==> config.mk <==
export PLATFORM = asap7
export DESIGN_NAME = dump_hex_formatter
export DESIGN_NICKNAME = d
export VERILOG_FILES = /design/src/rtl/dump_hex_formatter.sv
export SDC_FILE = /design/constraint.sdc
export NUM_CORES = 1
export LEC_CHECK = 0
export BUFFER_PORTS_ARGS = -buffer_cell BUFx2_ASAP7_75t_R
export CORE_ASPECT_RATIO = 1.25
export CORE_UTILIZATION = 52
export CORNER = BC
export DETAILED_ROUTE_END_ITERATION = 12
export PLACE_DENSITY = 0.78
export RECOVER_POWER = 100
export SLEW_MARGIN = 20
export SYNTH_ARGS = -nofsm -noshare
export SYNTH_HDL_FRONTEND = slang
export SYNTH_SLANG_ARGS = --single-unit
==> constraint.sdc <==
# times in ps, capacitances in fF
create_clock -name comm_clock -period 190 [get_ports comm_clock]
set_clock_uncertainty 10 [all_clocks]
set_input_delay 0 -clock comm_clock [delete_from_list [all_inputs] [get_ports comm_clock]]
set_output_delay 0 -clock comm_clock [all_outputs]
set_load 0.5 [all_outputs]
==> src/rtl/dump_hex_formatter.sv <==
// dump_hex_formatter: pulls captured words from the bus snooper one at a time and
// streams each as uppercase ASCII hex followed by CR LF over a valid/ready byte port.
module dump_hex_formatter #(
  parameter int BITWIDTH = 32,
  parameter int DEPTH    = 128
) (
  input  logic                comm_clock,
  input  logic                reset_n,
  input  logic                start,
  output logic                word_req,
  input  logic                word_valid,
  input  logic [BITWIDTH-1:0] word_data,
  input  logic                word_last,
  output logic [7:0]          tx_data,
  output logic                tx_valid,
  input  logic                tx_ready,
  output logic                busy,
  output logic                done
);
  localparam int DIGITS = BITWIDTH / 4;
  localparam int CW     = (DEPTH > 1) ? $clog2(DEPTH) : 1;
  localparam int DW     = (DIGITS > 1) ? $clog2(DIGITS) : 1;
  localparam logic [CW-1:0] COUNT_MAX = CW'(DEPTH - 1);
  localparam logic [DW-1:0] DIGIT_MAX = DW'(DIGITS - 1);

  localparam logic [2:0] S_IDLE   = 3'd0;
  localparam logic [2:0] S_REQ    = 3'd1;
  localparam logic [2:0] S_WAIT   = 3'd2;
  localparam logic [2:0] S_DIGIT  = 3'd3;
  localparam logic [2:0] S_CR     = 3'd4;
  localparam logic [2:0] S_LF     = 3'd5;
  localparam logic [2:0] S_FINISH = 3'd6;

  logic [2:0]          state_r;
  logic [CW-1:0]       word_count_r;
  logic [DW-1:0]       digit_r;
  logic [BITWIDTH-1:0] shift_r;
  logic                last_r;
  logic                word_req_r;
  logic [7:0]          tx_data_r;
  logic                tx_valid_r;
  logic                busy_r;
  logic                done_r;
  logic                xfer_s;

  function automatic logic [7:0] hex_ascii(input logic [3:0] nib);
    if (nib < 4'd10) begin
      hex_ascii = 8'h30 + {4'h0, nib};
    end else begin
      hex_ascii = 8'h37 + {4'h0, nib};
    end
  endfunction

  assign xfer_s   = tx_valid_r && tx_ready;
  assign word_req = word_req_r;
  assign tx_data  = tx_data_r;
  assign tx_valid = tx_valid_r;
  assign busy     = busy_r;
  assign done     = done_r;

  // Dump sequencer; every output is registered so tx_data/tx_valid only move on a transfer.
  always_ff @(posedge comm_clock or negedge reset_n) begin
    if (!reset_n) begin
      state_r      <= S_IDLE;
      word_count_r <= '0;
      digit_r      <= '0;
      shift_r      <= '0;
      last_r       <= 1'b0;
      word_req_r   <= 1'b0;
      tx_data_r    <= 8'h00;
      tx_valid_r   <= 1'b0;
      busy_r       <= 1'b0;
      done_r       <= 1'b0;
    end else begin
      case (state_r)
        S_IDLE: begin
          done_r <= 1'b0;
          if (start) begin
            busy_r       <= 1'b1;
            word_count_r <= '0;
            word_req_r   <= 1'b1;
            state_r      <= S_REQ;
          end
        end
        S_REQ, S_WAIT: begin
          word_req_r <= 1'b0;
          // The shift register holds the nibbles still to be sent, the leading one goes out now.
          if (word_valid) begin
            shift_r    <= word_data << 4;
            last_r     <= word_last || (word_count_r == COUNT_MAX);
            digit_r    <= DIGIT_MAX;
            tx_data_r  <= hex_ascii(word_data[BITWIDTH-1 -: 4]);
            tx_valid_r <= 1'b1;
            state_r    <= S_DIGIT;
          end else begin
            state_r <= S_WAIT;
          end
        end
        S_DIGIT: begin
          if (xfer_s) begin
            if (digit_r == '0) begin
              tx_data_r <= 8'h0D;
              state_r   <= S_CR;
            end else begin
              tx_data_r <= hex_ascii(shift_r[BITWIDTH-1 -: 4]);
              shift_r   <= shift_r << 4;
              digit_r   <= digit_r - DW'(1);
            end
          end
        end
        S_CR: begin
          if (xfer_s) begin
            tx_data_r <= 8'h0A;
            state_r   <= S_LF;
          end
        end
        S_LF: begin
          if (xfer_s) begin
            tx_valid_r <= 1'b0;
            tx_data_r  <= 8'h00;
            if (last_r) begin
              done_r  <= 1'b1;
              busy_r  <= 1'b0;
              state_r <= S_FINISH;
            end else begin
              word_count_r <= word_count_r + CW'(1);
              word_req_r   <= 1'b1;
              state_r      <= S_REQ;
            end
          end
        end
        S_FINISH: begin
          done_r  <= 1'b0;
          state_r <= S_IDLE;
        end
        default: begin
          word_req_r <= 1'b0;
          tx_valid_r <= 1'b0;
          tx_data_r  <= 8'h00;
          busy_r     <= 1'b0;
          done_r     <= 1'b0;
          state_r    <= S_IDLE;
        end
      endcase
    end
  end
endmodule
==> impl_results.md, run 1 <==
- VDD IR max: around 11 mV
- Peak Freq: 4.76 GHz
- Critical path required time: 210 ps
- Die Ht: approximately 12 um
- DP HPWL: 669 um
- Origin of the worst setup path: state_r[0]
- Row cnt: 38
- Tmin final: 210 ps
- DR WL M3: about 650 um
- # DRC: 0
- DR WL M4: 96 um
- Design area: 65.9 um2
- Area grow syn2layout: 44.7%
- Relative slew margins: 0.734
- Worst-skew pair later-pin latency: 44 ps
- Vias: roughly 4100
- Largest net degree at the start of global routing: 28
- M2 WL: 340 um
- Min Hold Slack: 3.76 ps
- CTS clk-pin slew, worst paths: between 30 and 40 ps
- Final GP Congestion: 0.557
- CP Max Fanout: 18
- Most frequent cells in the layout: BUFx2, DFFASRHQNx1, TIEHIx1
- Die area: 129 um2
- MaxCap Viol Count: 0
- Comb pwr share: 0.634
- TNS Setup: -677 ps
- WS Path Type: flop to flop
- Static Leak: 35.1 nW
- Final worst-path cycle share: 1.11
- Initial Util: 0.534
- Worst path arrival time: 230 ps
- Mean Syn Cell Area: 0.143 um2
- Seq/Total Area, Yosys: 0.433
- Internal power: 1.73 mW
- Clock root buffer: BUFx2
- Worst reg2reg path depth: 7
- Total CTS buffers: 5
- R2r setup slk: -20 ps
- TritonRoute pass-1 iters: 4
- Top sig layer: M5
- Htree depth: 2
- Placed insts: about 510
- Maximum root-to-sink buffer count: 2
- CP startpoint kind: flop
- Hold Path Stages: 6
- Max-slew violations: 0
- Vias per cell: between 6 and 7
- RSZ-0062 raised after global routing: true
- Worst setup path end: shift_r[23]
- Initial DRC count: 80
- NumNets Final: around 600
- Final Util: 0.773
- Worst min-delay path class: input pin to flop
- Clock network fraction of design power: 0.069
- Status: complete, but fails checks
- Worst Setup End Kind: flop
- Vias in the first global route: 3947
- TritonCTS clock tree: done
- I/O pin cnt: 50
- Sw Ratio: 0.409
- Synth cell types: 35
- Reg2reg end: shift_r[23]
- Failing checks: setup timing
- Final Non-Filler Cells: 641
- Die W: between 10 and 15 um
- Mapped Cells: 319
- Pwr Total: 2.93 mW
- GR Util All Layers: 0.107
- Post-route setup slack: -20.0 ps
- # port buffers: 48
- Reg2reg start: state_r[0]
- Wire per inst: 1.75 um
- Fin. Hold Viols: 0
- GRT overflow: 0
- Post-Syn Area: between 40 and 50 um2
- Core Area: around 85 um2
- N_diodes: 0
- Clock Sink Count: between 50 and 60
- Reg power frac: 0.296
- Worst-Margin Slew: around 85 ps
- Power per cell area: 44400 nW/um2
- Switching power: 1.20 mW
- Layout cell share with drive strength beyond 1: 0.533
- Final setup violation count: 49
- Final WL: 1120 um
- Synth Register Bits: 52
- Yosys warning total: 1
- Place WS: -19.5 ps
- First-pass GRT wire length: approximately 1800 um
- Cell Area, Placed: around 55 um2
- Commonest non-fill, non-tap cell in the layout: BUFx2
- Post-route ant nets: 0
-- critical path: stages, from the launching register on --
cell	delay, ps
DFFASRHQNx1	56
BUFx3	21
INVx2	7
AND4x1	28
BUFx3	16
OAI22x1	15
BUFx6f	26
AOI21x1	13
-- synthesized netlist by cell type, drive strengths merged --
master	n	share of area
OAI22	1	0.0032
OA211	29	0.074
AO222	1	0.0038
AND3	10	0.020
XOR2	1	0.0038
AOI21	25	0.064
AND2	4	0.0077
AND4	2	0.0045
NAND2	30	0.058
AO33	1	0.0032
AO22	4	0.012
TIEHI	1	0.00096
NOR2	6	0.012
INV	32	0.031
NAND3	1	0.0035
OR2	3	0.0058
OA22	3	0.0096
OR4	2	0.0045
AOI211	3	0.012
AO21	18	0.035
BUF	24	0.048
TIELO	1	0.00096
OR5	1	0.0026
OAI21	13	0.033
OA21	23	0.052
AO32	6	0.015
AOI221	1	0.0045
AND5	3	0.0077
OR3	16	0.031
DFFASRHQN	52	0.43
XNOR2	2	0.0070
-- metal layers --
metal	up-vias	track usage
M7	-	0
M5	0	0.0326
M6	0	0
M3	251	0.257
M4	37	0.0247
M2	2252	0.202
M1	1571	-
-- cells by family (layout without fill, tap and decap cells) --
family / Yosys count / after routing / share of synthesized area
xor gates and xnor gates: 3 / 3 / 0.0109
other: 2 / 53 / 0.00192
AOI/OAI and AO/OA: 128 / 129 / 0.320
buffers and inverters: 56 / 250 / 0.0790
DFF: 52 / 52 / 0.433
and+or+nand+nor: 78 / 78 / 0.155
-- flip-flops by register name, indices dropped and copies added (netlist names) --
register	flops
word_count_r	7
digit_r	3
last_r	1
shift_r	28
busy	1
tx_data	6
state_r	3
tx_valid	1
done	1
word_req	1
-- cell type report --
type / instances / area [um2]
Sequential cell: 52 / 19.7
Clock inverter: 1 / 0.0875
Timing Repair Buffer: 210 / 16.7
Fill cell: 368 / 19.4
Multi-Input combinational cell: 210 / 22.8
Inverter: 32 / 1.43
Tap cell: 76 / 2.22
Clock buffer: 7 / 0.612
Tie cell: 53 / 2.32
-- worst min-delay path by stage --
stage	startpoint	endpoint	slack [ps]
after floorplan	reset_n	busy	-27
final	word_data[29]	tx_data[5]	4
after CTS	word_data[12]	shift_r[16]	-4
after global placement	word_data[0]	shift_r[4]	5
after detailed placement	word_data[0]	shift_r[4]	6
after global routing	word_data[29]	tx_data[5]	1
-- repair_timing --
| item | 4_1_cts | 5_1_grt |
|---|---|---|
| resized for setup | 19 | 8 |
| pin swaps | 11 | 11 |
| hold endpoints to repair | 94 | 9 |
| endpoints found under the setup margin | 47 | 50 |
| setup buffers | 6 | 4 |
| cloned | 1 | 1 |
| hold buffers | 105 | 9 |
-- power groups by stage --
stage / sequential, mW / clock (mW) / combinational [mW]
finish: 0.868 / 0.203 / 1.86
floorplan: 0.864 / 0 / 1.36
global placement: 0.874 / 0 / 1.61
global route: 0.878 / 0.214 / 1.93
CTS: 0.863 / 0.205 / 1.80
detailed placement: 0.880 / 0 / 1.63
Power figures use the tool's default switching activity.
==> run 2, diff against run 1 <==
--- a/config.mk
+++ b/config.mk
@@ -5,9 +5,10 @@
 export SDC_FILE = /design/constraint.sdc
 export NUM_CORES = 1
 export LEC_CHECK = 0
+export ABC_AREA = 1
 export BUFFER_PORTS_ARGS = -buffer_cell BUFx2_ASAP7_75t_R
 export CORE_ASPECT_RATIO = 1.25
-export CORE_UTILIZATION = 52
+export CORE_UTILIZATION = 53
 export CORNER = BC
 export DETAILED_ROUTE_END_ITERATION = 12
 export PLACE_DENSITY = 0.78
==> constraint.sdc (replaced) <==
# times in ps, capacitances in fF
create_clock -name comm_clock -period 190 [get_ports comm_clock]
set_clock_uncertainty 10 [all_clocks]
set_input_delay 38 -clock comm_clock [delete_from_list [all_inputs] [get_ports comm_clock]]
set_output_delay 38 -clock comm_clock [all_outputs]
set_load 0.5 [all_outputs]
==> impl_results.md, run 2 <==
- Critical path required time: 210 ps
- Post-Syn Area: 49.6 um2
- Placed insts: 591
- Top_reg_cell synth: DFFASRHQNx1
- Most frequent cell after synthesis: OAI21x1
- Clock Sink Count: 52
- Largest net degree at the start of global routing: 32
- GR Util All Layers: 0.0863
- CP Max Fanout: 8
- # port buffers: 48
- Synth Register Bits: 52
- Cell taking the most area after synthesis: DFFASRHQNx1
- Most frequent CP cell: NAND2x2
- TritonCTS clock tree: done
- Final setup violation count: between 40 and 50
- GRT overflow: 0
- VDD IR max: 11.1 mV
- Total CTS buffers: 5
- R2r setup slk: -12 ps
- Most frequent cells in the layout: BUFx2, OAI21x1, BUFx3
- Synth area leaders: DFFASRHQNx1, OAI21x1, NAND2x1, NOR2x1, AO21x1
- Final worst-path cycle share: 1.06
- Seq/Total Area, Yosys: 0.397
- Peak Freq: 4.95 GHz
- MaxCap Viol Count: 0
- Die W: 10.7 um
- Die area: around 140 um2
- Tmin final: approximately 200 ps
- Synth cell types: 28
- Area grow syn2layout: 35.8%
- Worst-skew pair later-pin latency: 43 ps
- Worst path arrival time: 222 ps
- Post-route ant nets: 0
- WP depth: 10
- NumNets Final: 580
- Synth top area share: 0.397
- Core Area: 90.4 um2
- Largest register by flop count: shift_r
- Layout cell share with drive strength beyond 1: 0.350
- Cell Area, Placed: 63.2 um2
- Family with the most delay on the worst path: buffers and inverters
- I/O pin cnt: 50
- Largest register FFs: 28
- Maximum root-to-sink buffer count: 2
- Worst Setup End Kind: flop
- TritonRoute pass-1 iters: 4
- Vias per cell: 5.87
- Initial Util: 0.549
- RSZ-0062 raised after global routing: true
- CTS clk-pin slew, worst paths: roughly 34 ps
- Reg2reg end: shift_r[18]
- Static Leak: 36.1 nW
- Commonest non-fill, non-tap cell in the layout: BUFx2
- Final WL: 957 um
- Max-slew violations: 0
- TNS Setup: -288 ps
- Fin. Hold Viols: 0
- Status: complete, but fails checks
- Crit-path cells: BUFx6f -> NAND2x2 -> INVx2 -> NOR2x2 -> NAND2x2 -> AOI21x1 -> BUFx3 -> BUFx12f -> NAND2x1 -> OAI21x1
- # DRC: 0
- Design area: 67.4 um2
- Row cnt: 39
- CP startpoint kind: flop
- Vias: ~3600
- Async SR Flop Fraction: 1.00
- Worst min-delay path class: input pin to async pin
- Relative slew margins: 0.728
- Commonest cells post-synth: OAI21x1, NAND2x1, DFFASRHQNx1, NOR2x1, INVx1
- Initial DRC count: 67
- Final Non-Filler Cells: 621
- Mean Syn Cell Area: 0.136 um2
- Crit path largest cell delay: ~48 ps
- Power per cell area: between 40000 and 50000 nW/um2
- Final GP Congestion: 0.570
- DP HPWL: roughly 730 um
- Vias in the first global route: 3600
- Reg2reg start: state_r[0]
- N_diodes: 0
- Wire per inst: approximately 1.5 um
- Failing checks: setup timing
- Mapped Cells: 366
- WS Path Type: flop to flop
- Die Ht: 12.8 um
- Worst-Margin Slew: 86.9 ps
- Clock root buffer: BUFx2
- CP bufs+invs: 4
- Pwr Total: 3.20 mW
- Worst reg2reg path depth: 10
- First-pass GRT wire length: about 1500 um
- Post-route setup slack: -12.1 ps
- Htree depth: 2
- Yosys warning total: 1
- Critical-path top delay cell: DFFASRHQNx1
## run 2: cell count changes after synthesis, sizes merged, moves of 4 or more
cell,change
AO32,-6
OA21,-19
NOR2,+49
OA211,-29
NAND2,+31
OR3,-16
BUF,-7
AO22,-4
NAND3,+6
OAI21,+49
INV,+7
AOI21,-7
AO21,+11
AND3,-7
## run 2: layout make-up
type | instances | area [um2]
fillers | 463 | 23.0
flip-flops and latches | 52 | 19.7
well taps | 78 | 2.27
tie cells | 53 | 2.32
clock inverters | 1 | 0.0875
inverters | 39 | 1.84
repair buffers | 135 | 12.7
clock buffers | 7 | 0.612
multi-input cells | 256 | 27.9
## run 2: per-layer routing
metal / share of wire / track usage / wire, um
M7: 0 / 0 / 0
M6: 0 / 0 / 0
M5: 0.032 / 0.0279 / 31
M4: 0.077 / 0.0232 / 74
M3: 0.56 / 0.193 / 535
M2: 0.33 / 0.174 / 315
## run 2: how the worst max path moves through the flow
stage                from     endpoint  slack [ps]
6_report       state_r[0]  shift_r[18]         -12
5_1_grt        state_r[0]  shift_r[28]         -18
4_1_cts        state_r[0]  shift_r[18]          -7
3_5_place_dp   state_r[0]  shift_r[18]          -5
3_3_place_gp   state_r[0]   digit_r[1]          -1
2_1_floorplan  state_r[1]   digit_r[2]         -37
## run 2: logic make-up (layout without fill, tap and decap cells)
family | count (synthesis) | count (layout) | synth area share
and+or+nand+nor | 134 | 134 | 0.258
AOI/OAI and AO/OA | 117 | 117 | 0.259
buffers and inverters | 56 | 182 | 0.0678
DFF | 52 | 52 | 0.397
xor gates and xnor gates | 5 | 5 | 0.0162
other | 2 | 53 | 0.00176
## run 2: per-stage QoR
stage	worst slack (ps)	hold WS (ps)	util
after global routing	-18.2	0.481	0.746
after floorplan	-37.5	11.1	-
after detailed placement	-4.55	29.2	0.699
after global placement	-1.05	28.9	0.699
final	-12.1	2.47	0.746
after CTS	-6.82	2.59	0.721
## run 2: report_power, final
group | internal (mW) | switching [mW] | leakage [nW]
sequential | 0.643 | 0.144 | 5.83
clock | 0.0701 | 0.132 | 0.478
combinational | 1.00 | 1.20 | 29.8
## run 2: what timing repair did
action	in CTS	in global routing
endpoints found under the setup margin	45	49
endpoints found under the hold margin	28	0
gates cloned	0	3
hold buffers	6	0
setup buffers	5	9
gates resized for setup	8	27
pin swaps	4	21
==> run 3, diff against run 2 <==
--- a/config.mk
+++ b/config.mk
@@ -7,11 +7,14 @@
 export LEC_CHECK = 0
 export ABC_AREA = 1
 export BUFFER_PORTS_ARGS = -buffer_cell BUFx2_ASAP7_75t_R
+export CELL_PAD_IN_SITES_DETAIL_PLACEMENT = 1
+export CELL_PAD_IN_SITES_GLOBAL_PLACEMENT = 2
 export CORE_ASPECT_RATIO = 1.25
-export CORE_UTILIZATION = 53
+export CORE_MARGIN = 1
+export CORE_UTILIZATION = 35
 export CORNER = BC
 export DETAILED_ROUTE_END_ITERATION = 12
-export PLACE_DENSITY = 0.78
+export PLACE_DENSITY_LB_ADDON = 0.1
 export RECOVER_POWER = 100
 export SLEW_MARGIN = 20
 export SYNTH_ARGS = -nofsm -noshare
==> impl_results.md, run 3 (synthesis gave the netlist of run 2 again) <==
- R2r setup slk: -12 ps
- Post-route setup slack: -11.5 ps
- Endpoint, Worst Hold: shift_r[5]
- Max-slew violations: 0
- Fill cells: 960
- Static Leak: 38.1 nW
- Largest register FFs: 28
- MaxCap Viol Count: 0
- WS Path Type: flop to flop
- Status: complete, but fails checks
- Hold Path Stages: 4
- Maximum root-to-sink buffer count: 2
- NumNets Final: 579
- CP Max Fanout: 8
- Peak Freq: between 4 and 5 GHz
- Total CTS buffers: 5
- Layout cell share with drive strength beyond 1: 0.376
- Switching power: 1.54 mW
- Final worst-path cycle share: 1.06
- Htree depth: 2
- Final Non-Filler Cells: 640
- Internal power: 1.81 mW
- Critical path required time: 213 ps
- Worst-Margin Slew: 73.0 ps
- # port buffers: 48
- RSZ-0062 raised after global routing: true
- Clock Sink Count: 52
- Row cnt: between 40 and 50
- Worst-skew pair later-pin latency: 46 ps
- Hold path start: word_data[1]
- Cell Area, Placed: 63.7 um2
- Final WL: 1040 um
- Most frequent cells in the layout: OAI21x1, BUFx2, DFFASRHQNx1, TIEHIx1, NOR2x1
- Die area: around 190 um2
- I/O pin cnt: 50
- Comb pwr share: 0.689
- Initial Util: 0.355
- Vias: 3598
- Reg power frac: 0.239
- Largest register by flop count: shift_r
- TritonCTS clock tree: done
- Core Area: 140 um2
- CTS clk-pin slew, worst paths: 23 ps
- Post-route ant nets: 0
- Worst path arrival time: 225 ps
- Die Ht: 15.3 um
- Final setup violation count: 44
- VDD IR max: around 18 mV
- Min Hold Slack: 3.63 ps
- Fin. Hold Viols: 0
- Initial DRC count: 29
- Wire per inst: 1.62 um
- CP startpoint kind: flop
- M2 capacity usage during global routing: 0.148
- Worst Setup End Kind: flop
- # DRC: 0
- Clock network fraction of design power: 0.072
- Design area: 69.6 um2
- Failing checks: setup timing
- Vias in the first global route: 3726
- Place WS: -10.3 ps
- DP HPWL: between 800 and 900 um
- Worst reg2reg path depth: 10
- TritonRoute pass-1 iters: 2
- Relative slew margins: 0.772
- GR Util All Layers: 0.0695
- Reg2reg start: state_r[0]
- Tmin final: 202 ps
- GRT overflow: 0
- M4 usage: 0.0209
- Grt M3 use: 0.151
- Commonest non-fill, non-tap cell in the layout: OAI21x1
- Final GP Congestion: 0.506
- Gr busiest metal: M3
- Sequential Area: 19.7 um2
- N_diodes: 0
- Placed insts: roughly 600
- Area grow syn2layout: 40.3%
- Reg2reg end: shift_r[10]
- Worst min-delay path class: input pin to flop
- First-pass GRT wire length: between 1500 and 2000 um
- Die W: about 13 um
- Area of the multi-input gates: 28.7 um2
- Vias per cell: around 5.6
- Power per cell area: 48100 nW/um2
- Clock root buffer: BUFx4
- Sw Ratio: 0.460
- Largest net degree at the start of global routing: 23
==> run 3: changes by cell type in the layout (fill, tap and decap cells not counted), sizes merged <==
cell,delta
BUF,-2
INV,+1
==> run 3: layout make-up <==
cell class / count / area share
sequential: 52 / 0.283
inverter: 39 / 0.0262
multi-input combinational: 256 / 0.413
tie: 53 / 0.0333
tap: 98 / 0.0410
clock buffer: 6 / 0.00984
clock inverter: 2 / 0.00251
timing repair buffer: 134 / 0.191
==> run 3: how the worst max path moves through the flow <==
stage,startpoint,endpoint,cells past startpoint
floorplan,state_r[1],digit_r[2],8
global placement,state_r[0],shift_r[10],9
detailed placement,state_r[2],word_count_r[5],9
CTS,state_r[0],shift_r[10],10
global route,state_r[0],shift_r[10],10
finish,state_r[0],shift_r[10],10
==> run 3: stage by stage <==
step	setup TNS (ps)	power (mW)	utilization
final	-327	3.35	0.497
after global routing	-634	3.48	0.497
after CTS	-238	3.26	0.488
after detailed placement	-279	2.77	0.455
after global placement	-150	2.74	0.455
after floorplan	-1133	2.21	-
==> run 3: timing repair <==
item                                    4_1_cts  5_1_grt
endpoints found under the setup margin       48       51
hold buffers                                  8        0
pin swaps                                     7       23
gates resized for setup                      41       17
cloned                                        2        0
setup buffers                                 7        6
endpoints found under the hold margin        21        0
==> run 3: critical path, stage by stage, from the launching register on <==
cell and delay (ps):
DFFASRHQNx1 50, BUFx6f 20, NAND2x2 9, INVx2 9
NOR2x2 11, NAND2x2 8, AOI21x1 16, BUFx6f 19
BUFx12f 15, NAND2x1 10, OAI21x1 6
==> run 3: routing by layer <==
layer | vias to the layer above | routed length, um
M1 | 1470 | -
M2 | 2002 | 408
M3 | 99 | 550
M4 | 27 | 51
M5 | 0 | 25
M6 | 0 | 0
M7 | - | 0
==> run 3: power by group through the flow <==
stage	Clock (mW)	Sequential, mW	Combinational, mW
after floorplan	0	0.796	1.42
after detailed placement	0	0.811	1.95
after global placement	0	0.808	1.94
after global routing	0.259	0.811	2.41
final	0.242	0.798	2.31
after CTS	0.246	0.801	2.22
